===== config.mk =====
export PLATFORM = ihp-sg13g2
export DESIGN_NAME = icache_ctrl_flat
export DESIGN_NICKNAME = d
export VERILOG_FILES = /design/src/rtl/icache_types_pkg.sv /design/src/rtl/icache_ctrl_if.sv /design/src/rtl/icache_frame_array.sv /design/src/rtl/icache_ctrl.sv /design/src/flat_wrapper.sv
export SDC_FILE = /design/constraint.sdc
export NUM_CORES = 1
export LEC_CHECK = 0
export BUFFER_PORTS_ARGS = -buffer_cell sg13g2_buf_2
export CAP_MARGIN = 25
export CORE_MARGIN = 20
export CORE_UTILIZATION = 60
export CTS_CLUSTER_DIAMETER = 200
export DETAILED_ROUTE_END_ITERATION = 8
export PLACE_DENSITY = 0.86
export SKIP_CTS_REPAIR_TIMING = 1
export SLEW_MARGIN = 20
export SYNTH_ARGS = -nofsm -noshare
export SYNTH_HDL_FRONTEND = slang
export SYNTH_SLANG_ARGS = --single-unit

===== constraint.sdc =====
create_clock -name CLK -period 2.5 [get_ports CLK]
set_input_delay 0.5 -clock CLK [delete_from_list [all_inputs] [get_ports CLK]]
set_output_delay 0.5 -clock CLK [all_outputs]
set_load 0.01 [all_outputs]

===== src/rtl/icache_types_pkg.sv =====
// Shared types and constants for the direct-mapped instruction cache.
// Default geometry (ICACHE_NSETS) sizes the address overlay struct.
// Frame tags are stored at the widest possible width so that any NSETS >= 2 fits.
package icache_types_pkg;

    localparam int unsigned WORDW        = 32;
    localparam int unsigned BLKWORDS     = 2;
    localparam int unsigned ICACHE_NSETS = 8;
    localparam int unsigned ICACHE_IDXW  = $clog2(ICACHE_NSETS);
    localparam int unsigned ICACHE_TAGW  = WORDW - 3 - ICACHE_IDXW;
    localparam int unsigned TAG_MAXW     = WORDW - 4;

    typedef enum logic [1:0] {
        IDLE   = 2'd0,
        FETCH0 = 2'd1,
        FETCH1 = 2'd2
    } icache_state_t;

    typedef struct packed {
        logic [ICACHE_TAGW-1:0] tag;
        logic [ICACHE_IDXW-1:0] idx;
        logic                   blkoff;
        logic [1:0]             bytoff;
    } icache_addr_t;

    typedef struct packed {
        logic                               valid;
        logic [TAG_MAXW-1:0]                tag;
        logic [BLKWORDS-1:0][WORDW-1:0]     data;
    } icache_frame_t;

endpackage


===== src/rtl/icache_ctrl_if.sv =====
// Fetch-side and memory-side handshake bundle of the instruction cache.
// slave: the cache; master: datapath plus memory controller.
interface icache_ctrl_if;

    logic        imemREN;
    logic [31:0] imemaddr;
    logic        ihit;
    logic [31:0] imemload;
    logic        iREN;
    logic [31:0] iaddr;
    logic        iwait;
    logic [31:0] iload;

    modport slave (
        input  imemREN, imemaddr, iwait, iload,
        output ihit, imemload, iREN, iaddr
    );

    modport master (
        output imemREN, imemaddr, iwait, iload,
        input  ihit, imemload, iREN, iaddr
    );

endinterface


===== src/rtl/icache_frame_array.sv =====
// Valid/tag/data storage for the cache: one write port, one combinational read port.
// Only valid bits are reset; tag/data are qualified by valid.
module icache_frame_array
    import icache_types_pkg::*;
#(
    parameter int unsigned NSETS = ICACHE_NSETS,
    localparam int unsigned IDXW = $clog2(NSETS)
) (
    input  logic                CLK,
    input  logic                RST,
    input  logic                we,
    input  logic [IDXW-1:0]     widx,
    input  icache_frame_t       wframe,
    input  logic [IDXW-1:0]     ridx,
    output icache_frame_t       rframe
);

    logic [NSETS-1:0]                   valid_q;
    logic [TAG_MAXW-1:0]                tag_q  [NSETS];
    logic [BLKWORDS-1:0][WORDW-1:0]     data_q [NSETS];

    // Valid bits: cleared by reset, set by a frame write.
    always_ff @(posedge CLK) begin
        if (RST) begin
            valid_q <= '0;
        end else if (we) begin
            valid_q[widx] <= wframe.valid;
        end
    end

    // Tag and data payload: whole frame written at once.
    always_ff @(posedge CLK) begin
        if (we && !RST) begin
            tag_q[widx]  <= wframe.tag;
            data_q[widx] <= wframe.data;
        end
    end

    // Combinational read of the addressed frame.
    always_comb begin
        rframe       = '0;
        rframe.valid = valid_q[ridx];
        rframe.tag   = tag_q[ridx];
        rframe.data  = data_q[ridx];
    end

endmodule


===== src/rtl/icache_ctrl.sv =====
// Direct-mapped instruction cache controller with two-word block fill.
// Hits resolve in the request cycle; misses run IDLE -> FETCH0 -> FETCH1.
// Optional hit/miss statistics counters: define ICACHE_STATS_EN.
module icache_ctrl
    import icache_types_pkg::*;
#(
    parameter int unsigned NSETS = ICACHE_NSETS
) (
    input  logic                CLK,
    input  logic                RST,
    icache_ctrl_if.slave        bus,
    output logic [31:0]         hit_count,
    output logic [31:0]         miss_count
);

    localparam int unsigned IDXW = $clog2(NSETS);
    localparam int unsigned BLKW = WORDW - 3;

    icache_state_t          state;
    logic [BLKW-1:0]        base_blk;
    logic [WORDW-1:0]       word0_q;
    logic                   iren_q;
    logic [WORDW-1:0]       iaddr_q;

    icache_addr_t           req_a;
    logic [IDXW-1:0]        req_idx;
    logic [TAG_MAXW-1:0]    req_tag;
    icache_frame_t          rframe;
    icache_frame_t          wframe;
    logic                   hit_c;
    logic                   fill_done_c;
    logic                   unused_addr;

    // Request address decode; byte offset is ignored.
    assign req_a       = icache_addr_t'(bus.imemaddr);
    assign req_idx     = bus.imemaddr[3 +: IDXW];
    assign req_tag     = TAG_MAXW'(bus.imemaddr[WORDW-1 : 3+IDXW]);
    assign unused_addr = ^{req_a.tag, req_a.idx, req_a.bytoff};

    icache_frame_array #(.NSETS(NSETS)) u_frames (
        .CLK    (CLK),
        .RST    (RST),
        .we     (fill_done_c),
        .widx   (base_blk[IDXW-1:0]),
        .wframe (wframe),
        .ridx   (req_idx),
        .rframe (rframe)
    );

    // Lookup only in IDLE; a cycle with RST asserted never hits.
    assign hit_c       = (state == IDLE) && bus.imemREN && rframe.valid
                         && (rframe.tag == req_tag) && !RST;
    assign fill_done_c = (state == FETCH1) && !bus.iwait && !RST;

    assign bus.ihit     = hit_c;
    assign bus.imemload = hit_c ? rframe.data[req_a.blkoff] : '0;
    assign bus.iREN     = iren_q;
    assign bus.iaddr    = iaddr_q;

    // Frame written on fill completion: buffered first word plus the incoming one.
    always_comb begin
        wframe         = '0;
        wframe.valid   = 1'b1;
        wframe.tag     = TAG_MAXW'(base_blk[BLKW-1:IDXW]);
        wframe.data[0] = word0_q;
        wframe.data[1] = bus.iload;
    end

    // Fill FSM with registered memory request outputs.
    always_ff @(posedge CLK) begin
        if (RST) begin
            state    <= IDLE;
            base_blk <= '0;
            word0_q  <= '0;
            iren_q   <= 1'b0;
            iaddr_q  <= '0;
        end else begin
            case (state)
                IDLE: begin
                    if (bus.imemREN && !hit_c) begin
                        base_blk <= bus.imemaddr[WORDW-1:3];
                        iren_q   <= 1'b1;
                        iaddr_q  <= {bus.imemaddr[WORDW-1:3], 3'b000};
                        state    <= FETCH0;
                    end
                end
                FETCH0: begin
                    if (!bus.iwait) begin
                        word0_q <= bus.iload;
                        iaddr_q <= {base_blk, 3'b100};
                        state   <= FETCH1;
                    end
                end
                FETCH1: begin
                    if (!bus.iwait) begin
                        iren_q  <= 1'b0;
                        iaddr_q <= '0;
                        state   <= IDLE;
                    end
                end
                default: begin
                    iren_q  <= 1'b0;
                    iaddr_q <= '0;
                    state   <= IDLE;
                end
            endcase
        end
    end

`ifdef ICACHE_STATS_EN
    logic [31:0] hit_cnt_q;
    logic [31:0] miss_cnt_q;

    // Saturating hit-cycle and completed-fill counters.
    always_ff @(posedge CLK) begin
        if (RST) begin
            hit_cnt_q  <= '0;
            miss_cnt_q <= '0;
        end else begin
            if (hit_c && (hit_cnt_q != 32'hFFFF_FFFF)) begin
                hit_cnt_q <= hit_cnt_q + 32'd1;
            end
            if (fill_done_c && (miss_cnt_q != 32'hFFFF_FFFF)) begin
                miss_cnt_q <= miss_cnt_q + 32'd1;
            end
        end
    end

    assign hit_count  = hit_cnt_q;
    assign miss_count = miss_cnt_q;
`else
    assign hit_count  = '0;
    assign miss_count = '0;
`endif

endmodule


===== src/flat_wrapper.sv =====
// flat-port wrapper written by rule: the top's interface ports become plain ports
module icache_ctrl_flat import icache_types_pkg::*;
#(
    parameter int unsigned NSETS = ICACHE_NSETS
)
  (CLK, RST, hit_count, miss_count, bus_imemREN, bus_imemaddr, bus_iwait, bus_iload, bus_ihit, bus_imemload, bus_iREN, bus_iaddr);
  icache_ctrl_if bus_i ();
  input  logic CLK;
  input  logic RST;
  output logic [31:0] hit_count;
  output logic [31:0] miss_count;
  input wire logic [$bits(bus_i.imemREN)-1:0] bus_imemREN;
  input wire logic [$bits(bus_i.imemaddr)-1:0] bus_imemaddr;
  input wire logic [$bits(bus_i.iwait)-1:0] bus_iwait;
  input wire logic [$bits(bus_i.iload)-1:0] bus_iload;
  output wire logic [$bits(bus_i.ihit)-1:0] bus_ihit;
  output wire logic [$bits(bus_i.imemload)-1:0] bus_imemload;
  output wire logic [$bits(bus_i.iREN)-1:0] bus_iREN;
  output wire logic [$bits(bus_i.iaddr)-1:0] bus_iaddr;
  assign bus_i.imemREN = bus_imemREN;
  assign bus_i.imemaddr = bus_imemaddr;
  assign bus_i.iwait = bus_iwait;
  assign bus_i.iload = bus_iload;
  assign bus_ihit = bus_i.ihit;
  assign bus_imemload = bus_i.imemload;
  assign bus_iREN = bus_i.iREN;
  assign bus_iaddr = bus_i.iaddr;
  icache_ctrl #(.NSETS(NSETS)) u_core (.CLK(CLK), .RST(RST), .bus(bus_i), .hit_count(hit_count), .miss_count(miss_count));
endmodule

==> metrics.txt, run 1 <==
# TYPE chip_impl_metric gauge
chip_impl_info{name="result_of_the_run",value="complete, but fails checks"} 1
chip_impl_info{name="failed_checks",value="max-fanout violations, negative setup slack"} 1
chip_impl_metric{name="dp_hpwl",unit="mm"} 93.7
chip_impl_metric{name="core_area",unit="um^2"} 115000
chip_impl_metric{name="mean_syn_cell_area",unit="um^2"} 26.8
chip_impl_info{name="worstSetupStartpointType",value="primary input"} 1
chip_impl_metric{name="cp_data_arrival_time",unit="ns"} 2.19
chip_impl_metric{name="timing_hold_violations_final",unit=""} 0
chip_impl_metric{name="finalWorstPathRequiredPeriod",unit="ns"} 2.69
chip_impl_metric{name="cts_max_level",unit=""} 4
chip_impl_metric{name="number_of_global_route_vias_before_repair",unit=""} 25600
chip_impl_metric{name="place_inst",unit=""} 3713
chip_impl_metric{name="layout.core_utilization",unit="%"} 73.9
chip_impl_info{name="clockRootBuffer",value="sg13g2_buf_16"} 1
chip_impl_metric{name="synth_top_area_share",unit="%"} 57.5
chip_impl_metric{name="drt_iter0_markers",unit=""} 1126
chip_impl_metric{name="part_of_the_total_power_dissipated_in_the_clock_network",unit="%"} 36.1
chip_impl_metric{name="layout.filler_cells",unit=""} 4198
chip_impl_metric{name="grt_pass1_wl",unit="mm"} 196
chip_impl_metric{name="finalWeightedCongestion",unit=""} 0.500
chip_impl_metric{name="power_frac_comb",unit="%"} 5.1
chip_impl_metric{name="grt_overflow",unit=""} 0
chip_impl_metric{name="fin_skew",unit="ns"} 0.0186
chip_impl_metric{name="die-height",unit="um"} 381
chip_impl_metric{name="via_count",unit=""} 23400
chip_impl_metric{name="row_cnt",unit=""} 89
chip_impl_info{name="synth_top_cell_by_area",value="sg13g2_dfrbpq_1"} 1
chip_impl_info{name="tritoncts_clock_tree",value="built"} 1
chip_impl_metric{name="area_growth_syn_to_layout",unit="%"} 21.3
chip_impl_metric{name="wl_metal4",unit="mm"} 2.07
chip_impl_metric{name="synth-seq-cells",unit=""} 821
chip_impl_metric{name="finalSetupTns",unit="ns"} -5.17
chip_impl_metric{name="setup_viol",unit=""} 33
chip_impl_metric{name="metal3WireLength",unit="mm"} 56.2
chip_impl_metric{name="leakage",unit="nW"} 2550
chip_impl_metric{name="mappedNetlistArea",unit="um^2"} 70000
chip_impl_metric{name="synth-seq-area-share",unit="%"} 57.5
chip_impl_metric{name="post_layout_nets",unit=""} 3918
chip_impl_metric{name="power.share.switching",unit="%"} 15.0
chip_impl_metric{name="drt-pass1-iter-count",unit=""} 4
chip_impl_info{name="min-delay-path-class",value="reg2reg"} 1
chip_impl_metric{name="p_seq_share",unit="%"} 58.8
chip_impl_metric{name="post-route-period-util",unit="%"} 107
chip_impl_metric{name="overall_die_area",unit="um^2"} 146000
chip_impl_metric{name="power.density_cell_area",unit="nW/um^2"} 370
chip_impl_metric{name="clkLatencyLatePin",unit="ns"} 0.36
chip_impl_metric{name="slew_headroom",unit="%"} 76.8
chip_impl_metric{name="num_antenna_cells",unit=""} 0
chip_impl_metric{name="clkSinkCount",unit=""} 821
chip_impl_metric{name="synthCells",unit=""} 2615
chip_impl_info{name="worstSetupPathType",value="in2out"} 1
chip_impl_info{name="synth_ff_type",value="sg13g2_dfrbpq_1"} 1
chip_impl_metric{name="power_dissipated_by_switching_net_loads",unit="mW"} 4.72
chip_impl_metric{name="peakVddDrop",unit="mV"} 9.36
chip_impl_metric{name="tritoncts.num_buffers",unit=""} 120
chip_impl_info{name="rsz0062_at_grt",value="yes"} 1
chip_impl_info{name="post_synth_main_area_contributors",value="sg13g2_dfrbpq_1 57%, sg13g2_mux2_1 22%, sg13g2_mux4_1 11%"} 1
chip_impl_metric{name="p_int",unit="mW"} 26.7
chip_impl_metric{name="max_freq",unit="GHz"} 0.372
chip_impl_metric{name="synth_warnings",unit=""} 1
chip_impl_metric{name="routed_wl",unit="mm"} 130
chip_impl_metric{name="port_buffers",unit=""} 129
chip_impl_metric{name="timing.critical_path.fanout_max",unit=""} 8
chip_impl_metric{name="required",unit="ns"} 2.00
chip_impl_metric{name="viasPerCell",unit=""} 6.08
chip_impl_metric{name="floorplan.die.width",unit="um"} 381
chip_impl_metric{name="clk_buf_depth",unit=""} 3
chip_impl_metric{name="finish.cell_count_without_fillers",unit=""} 3858
chip_impl_metric{name="total_routed_wire_length_on_the_metal2_layer",unit="mm"} 71.9
chip_impl_info{name="timing.critical_path.to_type",value="output port"} 1
chip_impl_metric{name="num_io_pins",unit=""} 198
chip_impl_info{name="synth_top_cells_by_count",value="835 x sg13g2_mux2_1, 821 x sg13g2_dfrbpq_1, 246 x sg13g2_buf_1"} 1
chip_impl_metric{name="drv_cap",unit=""} 0
chip_impl_metric{name="avgRoutedWirePerCell",unit="um"} 33.8
chip_impl_metric{name="fanout_violations",unit=""} 1
chip_impl_metric{name="final_layout_size_suffix_gt1_share",unit="%"} 11.0
chip_impl_metric{name="antenna_found_initial",unit=""} 0
chip_impl_metric{name="drc",unit=""} 0
chip_impl_metric{name="detail-route-antenna-nets",unit=""} 0
chip_impl_metric{name="worstMarginPinSlew",unit="ns"} 0.582
chip_impl_metric{name="largest_net_degree_at_the_start_of_global_routing",unit=""} 17
chip_impl_metric{name="clk_transition_reported_paths",unit="ns"} 0.02
chip_impl_metric{name="start_util",unit="%"} 60.9
chip_impl_metric{name="setup_slack_after_layout",unit="ns"} -0.187
chip_impl_metric{name="report.final.slew_viol_count",unit=""} 0
chip_impl_info{name="synth.most_common_cell",value="sg13g2_mux2_1"} 1
chip_impl_metric{name="grt_usage",unit="%"} 11.4
chip_impl_metric{name="synthDistinctLibCells",unit=""} 30
chip_impl_metric{name="tap-cell-count",unit=""} 0
## state kept, by name, summed over array words and instances (netlist names)
| signal | cells |
|---|---|
| u_core.u_frames.data_q | 512 |
| u_core.u_frames.tag_q | 208 |
| u_core.word0_q | 32 |
| u_core.bus.iaddr | 30 |
| u_core.base_blk | 29 |
| u_core.u_frames.valid_q | 8 |
| u_core.bus.iREN | 1 |
| u_core.state | 1 |
## per-stage QoR
step / instance area, um^2 / total power, mW / hold WS [ns] / worst slack [ns]
3_5_place_dp: 78400 / 20.1 / 0.290 / -0.583
4_1_cts: 84300 / 31.4 / 0.257 / -0.612
5_1_grt: 84900 / 32.0 / 0.236 / -0.322
2_1_floorplan: 76400 / 19.7 / 0.270 / 0.216
3_3_place_gp: 78400 / 20.1 / 0.279 / -0.505
6_report: 84900 / 31.4 / 0.293 / -0.187
## cell type report
type,count,area (um^2),share of cell area [%]
Timing Repair Buffer,576,5670,6.68
Multi-Input combinational cell,1432,26600,31.3
Inverter,12,78.0,0.0919
Tie cell,887,6440,7.59
Sequential cell,821,40200,47.4
Clock buffer,130,5880,6.92
## worst max-delay path: stages
cell	delay (ns)
sg13g2_buf_16	0.06
sg13g2_buf_16	0.08
sg13g2_buf_1	0.16
sg13g2_mux2_1	0.22
sg13g2_mux4_1	0.21
sg13g2_xnor2_1	0.13
sg13g2_nand4_1	0.15
sg13g2_nor4_2	0.18
sg13g2_nand2_2	0.12
sg13g2_buf_8	0.13
sg13g2_buf_2	0.09
sg13g2_nor2b_1	0.07
sg13g2_buf_2	0.10
## cells by family after synthesis
family | Yosys count | synth area share (%)
compound gates | 75 | 0.999
buf+inv | 360 | 4.63
mux | 1039 | 32.8
xor+xnor | 27 | 0.560
other cells | 2 | 0.0207
flops | 821 | 57.5
simple gates | 291 | 3.52
## placed cells by master, fill, tap and decap left out, types with 11 or more instances in the layout
master	netlist	routed
sg13g2_a21oi_1	69	69
sg13g2_buf_1	246	314
sg13g2_buf_16	8	140
sg13g2_buf_2	77	193
sg13g2_buf_4	8	25
sg13g2_buf_8	9	34
sg13g2_dfrbpq_1	821	821
sg13g2_inv_1	12	11
sg13g2_mux2_1	835	835
sg13g2_mux4_1	204	204
sg13g2_nand2_1	125	124
sg13g2_nand4_1	12	12
sg13g2_nor2_1	12	12
sg13g2_nor2b_1	118	94
sg13g2_nor2b_2	0	24
sg13g2_tiehi	1	821
sg13g2_tielo	1	66
sg13g2_xnor2_1	25	25
## metal layers
layer	vias to the layer above	track usage, %	part of all wire [%]
Metal1	11800	-	-
Metal2	11300	28.3	55
Metal3	353	18.1	43
Metal4	13	0.139	1.6
Metal5	-	0.0377	0.16
## path summary, 6_finish.rpt
path,startpoint,end,slack (ns),depth (start not counted)
setup / recovery,bus_imemaddr[5],bus_imemload[3],-0.19,13
hold reg to reg,u_core.u_frames.valid_q[5],u_core.u_frames.valid_q[5],0.29,2
hold / removal,u_core.u_frames.valid_q[5],u_core.u_frames.valid_q[5],0.29,2
setup reg to reg,u_core.bus.iaddr[2],u_core.u_frames.tag_q[0][19],0.51,7
## power by group through the flow
| stage | combinational [mW] | sequential, mW | clock (mW) |
|---|---|---|---|
| after floorplan | 1.22 | 18.5 | 0 |
| after global placement | 1.49 | 18.6 | 0 |
| after detailed placement | 1.53 | 18.6 | 0 |
| after CTS | 1.54 | 18.4 | 11.4 |
| after global routing | 1.72 | 18.5 | 11.8 |
| final | 1.61 | 18.4 | 11.3 |
No activity file was read; power rests on OpenSTA's default activity.
==> inputs of run 2 (changes only) <==
Settings changed: CAP_MARGIN 25 to unset, CORE_UTILIZATION 60 to 50, HOLD_SLACK_MARGIN set to 0.02, PLACE_DENSITY 0.86 to 0.74.
==> run 2 against run 1 <==
Compared with the run above:
- the flow still finishes with violations (max-fanout violations, negative setup slack)
- non-clock buffer count rose by 5
- routed wire length fell by 6.4%
- sequential share of layout area fell by 0.12 points
- via count fell by 6.1%
- cell count rose by 0.13%
- cell area rose by 0.26%
- utilization fell by 12 points
- die area rose by 18%
- total power barely moved
- clock-buffer cell count did not move
- critical path type unchanged
- critical endpoint is now bus_imemload[21]
- largest power group unchanged
- highest routed layer is now Metal4
==> metrics.txt, run 2 (synthesized netlist as in run 1, its figures left out) <==
# TYPE chip_impl_metric gauge
chip_impl_info{name="min-delay-path-class",value="reg2reg"} 1
chip_impl_metric{name="dp_hpwl",unit="mm"} 90.4
chip_impl_info{name="tritoncts_clock_tree",value="built"} 1
chip_impl_info{name="clockRootBuffer",value="sg13g2_buf_16"} 1
chip_impl_metric{name="finalWorstPathRequiredPeriod",unit="ns"} 2.73
chip_impl_metric{name="power.density_cell_area",unit="nW/um^2"} 369
chip_impl_metric{name="fanout_violations",unit=""} 1
chip_impl_metric{name="finish.instance_area",unit="um^2"} 85100
chip_impl_metric{name="floorplan.die.width",unit="um"} 414
chip_impl_metric{name="finalHoldWorstSlack",unit="ns"} 0.296
chip_impl_info{name="slowest_stage",value="sg13g2_mux4_1"} 1
chip_impl_metric{name="grt_use_metal2",unit="%"} 21.5
chip_impl_metric{name="layout.core_utilization",unit="%"} 61.5
chip_impl_metric{name="routed_wl",unit="mm"} 122
chip_impl_metric{name="gr-usage-metal3",unit="%"} 15.7
chip_impl_metric{name="overall_die_area",unit="um^2"} 171000
chip_impl_info{name="max_flop_register",value="u_core.u_frames.data_q"} 1
chip_impl_metric{name="slew_headroom",unit="%"} 60.9
chip_impl_metric{name="peakVddDrop",unit="mV"} 8.02
chip_impl_metric{name="num_io_pins",unit=""} 198
chip_impl_metric{name="post-route-period-util",unit="%"} 109
chip_impl_metric{name="post_layout_nets",unit=""} 3923
chip_impl_metric{name="layout.filler_cells",unit=""} 6291
chip_impl_metric{name="die-height",unit="um"} 414
chip_impl_metric{name="finalWeightedCongestion",unit=""} 0.506
chip_impl_metric{name="largest_net_degree_at_the_start_of_global_routing",unit=""} 17
chip_impl_metric{name="drt-pass1-iter-count",unit=""} 4
chip_impl_metric{name="clk_buf_depth",unit=""} 3
chip_impl_metric{name="timing.critical_path.slowest_cell_delay",unit="ns"} 0.24
chip_impl_info{name="result_of_the_run",value="complete, but fails checks"} 1
chip_impl_metric{name="tritoncts.num_buffers",unit=""} 120
chip_impl_metric{name="leakage",unit="nW"} 3960
chip_impl_info{name="worstSetupStartpointType",value="primary input"} 1
chip_impl_metric{name="core_area",unit="um^2"} 138000
chip_impl_metric{name="drc",unit=""} 0
chip_impl_metric{name="clk_transition_reported_paths",unit="ns"} 0.03
chip_impl_info{name="layout.cells.most_common",value="sg13g2_mux2_1"} 1
chip_impl_metric{name="drt_iter0_markers",unit=""} 842
chip_impl_metric{name="timing_hold_violations_final",unit=""} 0
chip_impl_metric{name="max_freq",unit="GHz"} 0.367
chip_impl_metric{name="area.sequential",unit="um^2"} 40200
chip_impl_metric{name="row_cnt",unit=""} 98
chip_impl_metric{name="report.final.slew_viol_count",unit=""} 0
chip_impl_info{name="crit_path_cell_trace",value="buf_16 -> buf_16 -> buf_1 -> mux4_1 -> mux2_1 -> xnor2_1 -> nand4_1 -> buf_2 -> nor4_2 -> nand2_2 -> buf_8 -> buf_16 -> buf_16 -> nor2b_1 -> buf_2"} 1
chip_impl_metric{name="crit_buf_inv",unit=""} 8
chip_impl_metric{name="grt_overflow",unit=""} 0
chip_impl_metric{name="port_buffers",unit=""} 129
chip_impl_metric{name="timing.critical_path.fanout_max",unit=""} 8
chip_impl_metric{name="start_util",unit="%"} 50.6
chip_impl_info{name="timing.critical_path.to_type",value="output port"} 1
chip_impl_info{name="failed_checks",value="max-fanout violations, negative setup slack"} 1
chip_impl_metric{name="worstMarginPinSlew",unit="ns"} 0.980
chip_impl_metric{name="drv_cap",unit=""} 0
chip_impl_metric{name="clkSinkCount",unit=""} 821
chip_impl_info{name="grt_busiest_layer",value="Metal2"} 1
chip_impl_metric{name="fin_skew",unit="ns"} 0.0110
chip_impl_metric{name="via_count",unit=""} 22000
chip_impl_metric{name="antenna_found_initial",unit=""} 0
chip_impl_metric{name="final_layout_size_suffix_gt1_share",unit="%"} 10.9
chip_impl_metric{name="cp_data_arrival_time",unit="ns"} 2.23
chip_impl_metric{name="num_antenna_cells",unit=""} 0
chip_impl_metric{name="cts_max_level",unit=""} 4
chip_impl_info{name="worst_path_dominant_cell_family",value="buffers and inverters"} 1
chip_impl_info{name="rsz0062_at_grt",value="yes"} 1
chip_impl_info{name="worstSetupPathType",value="in2out"} 1
chip_impl_metric{name="multiInputGateArea",unit="um^2"} 26600
chip_impl_metric{name="grt_usage",unit="%"} 9.16
chip_impl_metric{name="number_of_global_route_vias_before_repair",unit=""} 24600
chip_impl_metric{name="setup_viol",unit=""} 33
chip_impl_metric{name="postPlaceCellArea",unit="um^2"} 78600
chip_impl_metric{name="finalSetupTns",unit="ns"} -5.98
chip_impl_metric{name="avgRoutedWirePerCell",unit="um"} 31.6
chip_impl_metric{name="tap-cell-count",unit=""} 0
chip_impl_metric{name="viasPerCell",unit=""} 5.70
chip_impl_metric{name="largest_register_ff_count",unit=""} 512
chip_impl_metric{name="grt_pass1_wl",unit="mm"} 185
chip_impl_metric{name="area_growth_syn_to_layout",unit="%"} 21.6
chip_impl_metric{name="required",unit="ns"} 2.00
chip_impl_metric{name="detail-route-antenna-nets",unit=""} 0
chip_impl_info{name="largestRegisters",value="u_core.u_frames.data_q: 512 flops, u_core.u_frames.tag_q: 208 flops, u_core.word0_q: 32 flops"} 1
chip_impl_metric{name="clkLatencyLatePin",unit="ns"} 0.36
chip_impl_metric{name="setup_slack_after_layout",unit="ns"} -0.226
chip_impl_info{name="critical-path-top-cell-by-count",value="sg13g2_buf_16"} 1
chip_impl_info{name="layout_common_cells",value="834 x sg13g2_mux2_1, 821 x sg13g2_dfrbpq_1, 821 x sg13g2_tiehi"} 1
chip_impl_metric{name="groute.layer.metal4.usage",unit="%"} 0.0414
## run 2: final timing paths
| check | end | slack (ns) | from | depth (start not counted) |
|---|---|---|---|---|
| setup reg to reg | u_core.word0_q[5] | 0.58 | u_core.state[0] | 6 |
| hold / removal | u_core.u_frames.valid_q[1] | 0.30 | u_core.u_frames.valid_q[1] | 2 |
| hold reg to reg | u_core.u_frames.valid_q[1] | 0.30 | u_core.u_frames.valid_q[1] | 2 |
| setup / recovery | bus_imemload[21] | -0.23 | bus_imemaddr[5] | 15 |
## run 2: per-stage QoR
step / worst slack, ns / power (mW) / std cells
floorplan: 0.216 / 19.7 / 3500
global placement: -0.540 / 20.1 / 3721
detailed placement: -0.563 / 20.1 / 3721
CTS: -0.574 / 31.5 / 3851
global route: -0.355 / 32.1 / 3863
finish: -0.226 / 31.4 / 3863
## run 2: tightest hold or removal path, cell delays in order (launching register included)
cell and delay [ns]:
sg13g2_dfrbpq_1 0.18, sg13g2_inv_1 0.03, sg13g2_a21oi_1 0.05
## run 2: cell type report
class	count	share of cell area, %
Multi-Input combinational cell	1432	31.2
Sequential cell	821	47.3
Inverter	12	0.0768
Timing Repair Buffer	581	6.94
Tie cell	887	7.57
Clock buffer	130	6.91
## run 2: metal layers
layer | vias to the layer above | routed length [um]
Metal3 | 134 | 56200
Metal1 | 11800 | -
Metal2 | 10000 | 64900
Metal5 | - | 0
Metal4 | 0 | 896
## run 2: report_power, final
group	switching (mW)	internal (mW)
clock network	3.88	7.51
logic	0.722	0.865
registers	0.131	18.3
==> inputs of run 3 (changes only) <==
Settings changed: CORE_UTILIZATION 50 to 40, PLACE_DENSITY 0.74 to 0.62.
==> run 3 against run 2 <==
Compared with the run above:
- the flow still finishes with violations (max-fanout violations, negative setup slack)
- global-route usage down 1.4 points
- cell count about the same
- utilization is 12 points lower
- routed wire length is 2.9% higher
- fmax decreased by 1.6%
- clock power barely moved
- via count decreased by 0.73%
- worst hold slack got worse by 0.0061 ns
- die area increased by 22%
- non-clock buffer count rose by 2
- critical path type unchanged
==> metrics.txt, run 3 (synthesized netlist as in run 1, its figures left out) <==
# TYPE chip_impl_metric gauge
chip_impl_metric{name="avgRoutedWirePerCell",unit="um"} 32.5
chip_impl_metric{name="via_count",unit=""} 21800
chip_impl_info{name="timing.critical_path.to_type",value="output port"} 1
chip_impl_metric{name="final_layout_size_suffix_gt1_share",unit="%"} 10.6
chip_impl_metric{name="die-height",unit="um"} 458
chip_impl_metric{name="grt_overflow",unit=""} 0
chip_impl_metric{name="num_io_pins",unit=""} 198
chip_impl_metric{name="clk_buf_depth",unit=""} 3
chip_impl_metric{name="start_util",unit="%"} 40.7
chip_impl_metric{name="finalHoldWorstSlack",unit="ns"} 0.290
chip_impl_metric{name="power.density_cell_area",unit="nW/um^2"} 371
chip_impl_metric{name="report.final.slew_viol_count",unit=""} 0
chip_impl_metric{name="power.share.switching",unit="%"} 15.2
chip_impl_metric{name="floorplan.die.width",unit="um"} 458
chip_impl_metric{name="max_freq",unit="GHz"} 0.361
chip_impl_metric{name="row_cnt",unit=""} 109
chip_impl_metric{name="viasPerCell",unit=""} 5.65
chip_impl_info{name="setup.worst_path.end",value="bus_imemload[18]"} 1
chip_impl_metric{name="largest_register_ff_count",unit=""} 512
chip_impl_info{name="largestRegisters",value="u_core.u_frames.data_q: 512 flops, u_core.u_frames.tag_q: 208 flops, u_core.word0_q: 32 flops"} 1
chip_impl_info{name="r2r-end",value="u_core.u_frames.data_q[6][3]"} 1
chip_impl_metric{name="clkSinkCount",unit=""} 821
chip_impl_metric{name="setup_slack_after_layout",unit="ns"} -0.269
chip_impl_metric{name="finalWorstPathRequiredPeriod",unit="ns"} 2.77
chip_impl_metric{name="place_inst",unit=""} 3725
chip_impl_info{name="max_flop_register",value="u_core.u_frames.data_q"} 1
chip_impl_metric{name="timing_hold_violations_final",unit=""} 0
chip_impl_metric{name="p_int",unit="mW"} 26.7
chip_impl_metric{name="timing.critical_path.fanout_max",unit=""} 8
chip_impl_metric{name="required",unit="ns"} 2.00
chip_impl_metric{name="largest_net_degree_at_the_start_of_global_routing",unit=""} 17
chip_impl_metric{name="port_buffers",unit=""} 129
chip_impl_metric{name="num_antenna_cells",unit=""} 0
chip_impl_metric{name="power_dissipated_by_switching_net_loads",unit="mW"} 4.79
chip_impl_metric{name="p_seq_share",unit="%"} 58.6
chip_impl_metric{name="tritoncts.num_buffers",unit=""} 120
chip_impl_info{name="worstSetupPathType",value="in2out"} 1
chip_impl_info{name="worstReg2RegStart",value="u_core.bus.iaddr[2]"} 1
chip_impl_metric{name="fanout_violations",unit=""} 1
chip_impl_metric{name="routed_wl",unit="mm"} 126
chip_impl_info{name="failed_checks",value="max-fanout violations, negative setup slack"} 1
chip_impl_metric{name="drv_cap",unit=""} 0
chip_impl_metric{name="leakage",unit="nW"} 6020
chip_impl_metric{name="cp_data_arrival_time",unit="ns"} 2.27
chip_impl_metric{name="dp_hpwl",unit="mm"} 93.3
chip_impl_info{name="layout_common_cells",value="835 x sg13g2_mux2_1, 821 x sg13g2_dfrbpq_1, 821 x sg13g2_tiehi"} 1
chip_impl_metric{name="total_routed_wire_length_on_the_metal2_layer",unit="mm"} 65.8
chip_impl_metric{name="drt-pass1-iter-count",unit=""} 4
chip_impl_metric{name="layout.filler_cells",unit=""} 9129
chip_impl_metric{name="grt_pass1_wl",unit="mm"} 188
chip_impl_metric{name="slew_headroom",unit="%"} 79.0
chip_impl_metric{name="antenna_found_initial",unit=""} 0
chip_impl_metric{name="finalWeightedCongestion",unit=""} 0.481
chip_impl_metric{name="number_of_global_route_vias_before_repair",unit=""} 24500
chip_impl_metric{name="pre_cts_ws",unit="ns"} -0.554
chip_impl_metric{name="tap-cell-count",unit=""} 0
chip_impl_info{name="worstSetupStartpointType",value="primary input"} 1
chip_impl_info{name="rsz0062_at_grt",value="yes"} 1
chip_impl_info{name="min-delay-path-class",value="reg2reg"} 1
chip_impl_metric{name="core_area",unit="um^2"} 172000
chip_impl_metric{name="post-route-period-util",unit="%"} 111
chip_impl_metric{name="part_of_the_total_power_dissipated_in_the_clock_network",unit="%"} 36.4
chip_impl_metric{name="power_frac_comb",unit="%"} 5.0
chip_impl_metric{name="drt_iter0_markers",unit=""} 736
chip_impl_metric{name="drc",unit=""} 0
chip_impl_info{name="crit_start",value="bus_imemaddr[5]"} 1
chip_impl_metric{name="finalSetupTns",unit="ns"} -7.79
chip_impl_metric{name="clk_transition_reported_paths",unit="ns"} 0.02
chip_impl_metric{name="grt_usage",unit="%"} 7.71
chip_impl_metric{name="area_growth_syn_to_layout",unit="%"} 21.4
chip_impl_info{name="layout.cells.most_common",value="sg13g2_mux2_1"} 1
chip_impl_metric{name="cts_max_level",unit=""} 4
chip_impl_metric{name="layout.core_utilization",unit="%"} 49.4
chip_impl_metric{name="clkLatencyLatePin",unit="ns"} 0.36
chip_impl_info{name="clockRootBuffer",value="sg13g2_buf_16"} 1
chip_impl_metric{name="overall_die_area",unit="um^2"} 210000
chip_impl_metric{name="internal_reg_to_reg_setup_slack",unit="ns"} 0.63
chip_impl_metric{name="wl_metal4",unit="um"} 837
chip_impl_metric{name="fin_skew",unit="ns"} 0.0150
chip_impl_metric{name="worstMarginPinSlew",unit="ns"} 0.526
chip_impl_metric{name="finish.cell_count_without_fillers",unit=""} 3865
chip_impl_info{name="tritoncts_clock_tree",value="built"} 1
chip_impl_metric{name="metal3WireLength",unit="mm"} 58.9
chip_impl_metric{name="post_layout_nets",unit=""} 3925
chip_impl_metric{name="setup_viol",unit=""} 33
chip_impl_metric{name="r2r.worst_path.cells",unit=""} 7
chip_impl_metric{name="peakVddDrop",unit="mV"} 7.11
chip_impl_metric{name="detail-route-antenna-nets",unit=""} 0
chip_impl_info{name="result_of_the_run",value="complete, but fails checks"} 1
## run 3: worst min-delay path by stage
| stage | cells past startpoint | start | endpoint |
|---|---|---|---|
| final | 2 | u_core.u_frames.valid_q[5] | u_core.u_frames.valid_q[5] |
| after global routing | 2 | bus_iload[11] | u_core.u_frames.data_q[0][43] |
| after detailed placement | 2 | u_core.u_frames.valid_q[5] | u_core.u_frames.valid_q[5] |
| after floorplan | 2 | u_core.u_frames.valid_q[1] | u_core.u_frames.valid_q[1] |
| after global placement | 2 | u_core.u_frames.valid_q[5] | u_core.u_frames.valid_q[5] |
| after CTS | 2 | RST | u_core.bus.iREN |
## run 3: per-layer routing
| metal | track usage, % | part of all wire (%) |
|---|---|---|
| Metal2 | 17.8 | 52 |
| Metal3 | 13.4 | 47 |
| Metal4 | 0.0178 | 0.67 |
| Metal5 | 0 | 0.0016 |
## run 3: power groups by stage
| stage | Sequential [mW] | Combinational [mW] | Clock [mW] |
|---|---|---|---|
| floorplan | 18.5 | 1.22 | 0 |
| global placement | 18.6 | 1.55 | 0 |
| detailed placement | 18.6 | 1.55 | 0 |
| CTS | 18.4 | 1.56 | 11.6 |
| global route | 18.5 | 1.72 | 12.0 |
| finish | 18.4 | 1.58 | 11.5 |
## run 3: layout make-up
cell class	count	area [um^2]	share of cell area [%]
timing repair buffer	583	5790	6.82
sequential	821	40200	47.4
tie	887	6440	7.58
inverter	12	65.3	0.0769
clock buffer	130	5880	6.92
multi-input combinational	1432	26500	31.2
## run 3: metrics by stage
stage | area (um^2) | power [mW]
detailed placement | 78700 | 20.1
floorplan | 76400 | 19.7
global route | 84900 | 32.2
CTS | 84600 | 31.6
global placement | 78700 | 20.1
finish | 84900 | 31.5
## run 3: worst max-delay path: stages
cell	delay [ns]
sg13g2_buf_16	0.06
sg13g2_buf_16	0.08
sg13g2_buf_1	0.10
sg13g2_mux2_1	0.18
sg13g2_mux4_1	0.20
sg13g2_xnor2_1	0.17
sg13g2_nand4_1	0.19
sg13g2_nor4_2	0.19
sg13g2_nand2_2	0.13
sg13g2_buf_8	0.13
sg13g2_buf_16	0.09
sg13g2_buf_16	0.08
sg13g2_nor2b_1	0.05
sg13g2_buf_2	0.09
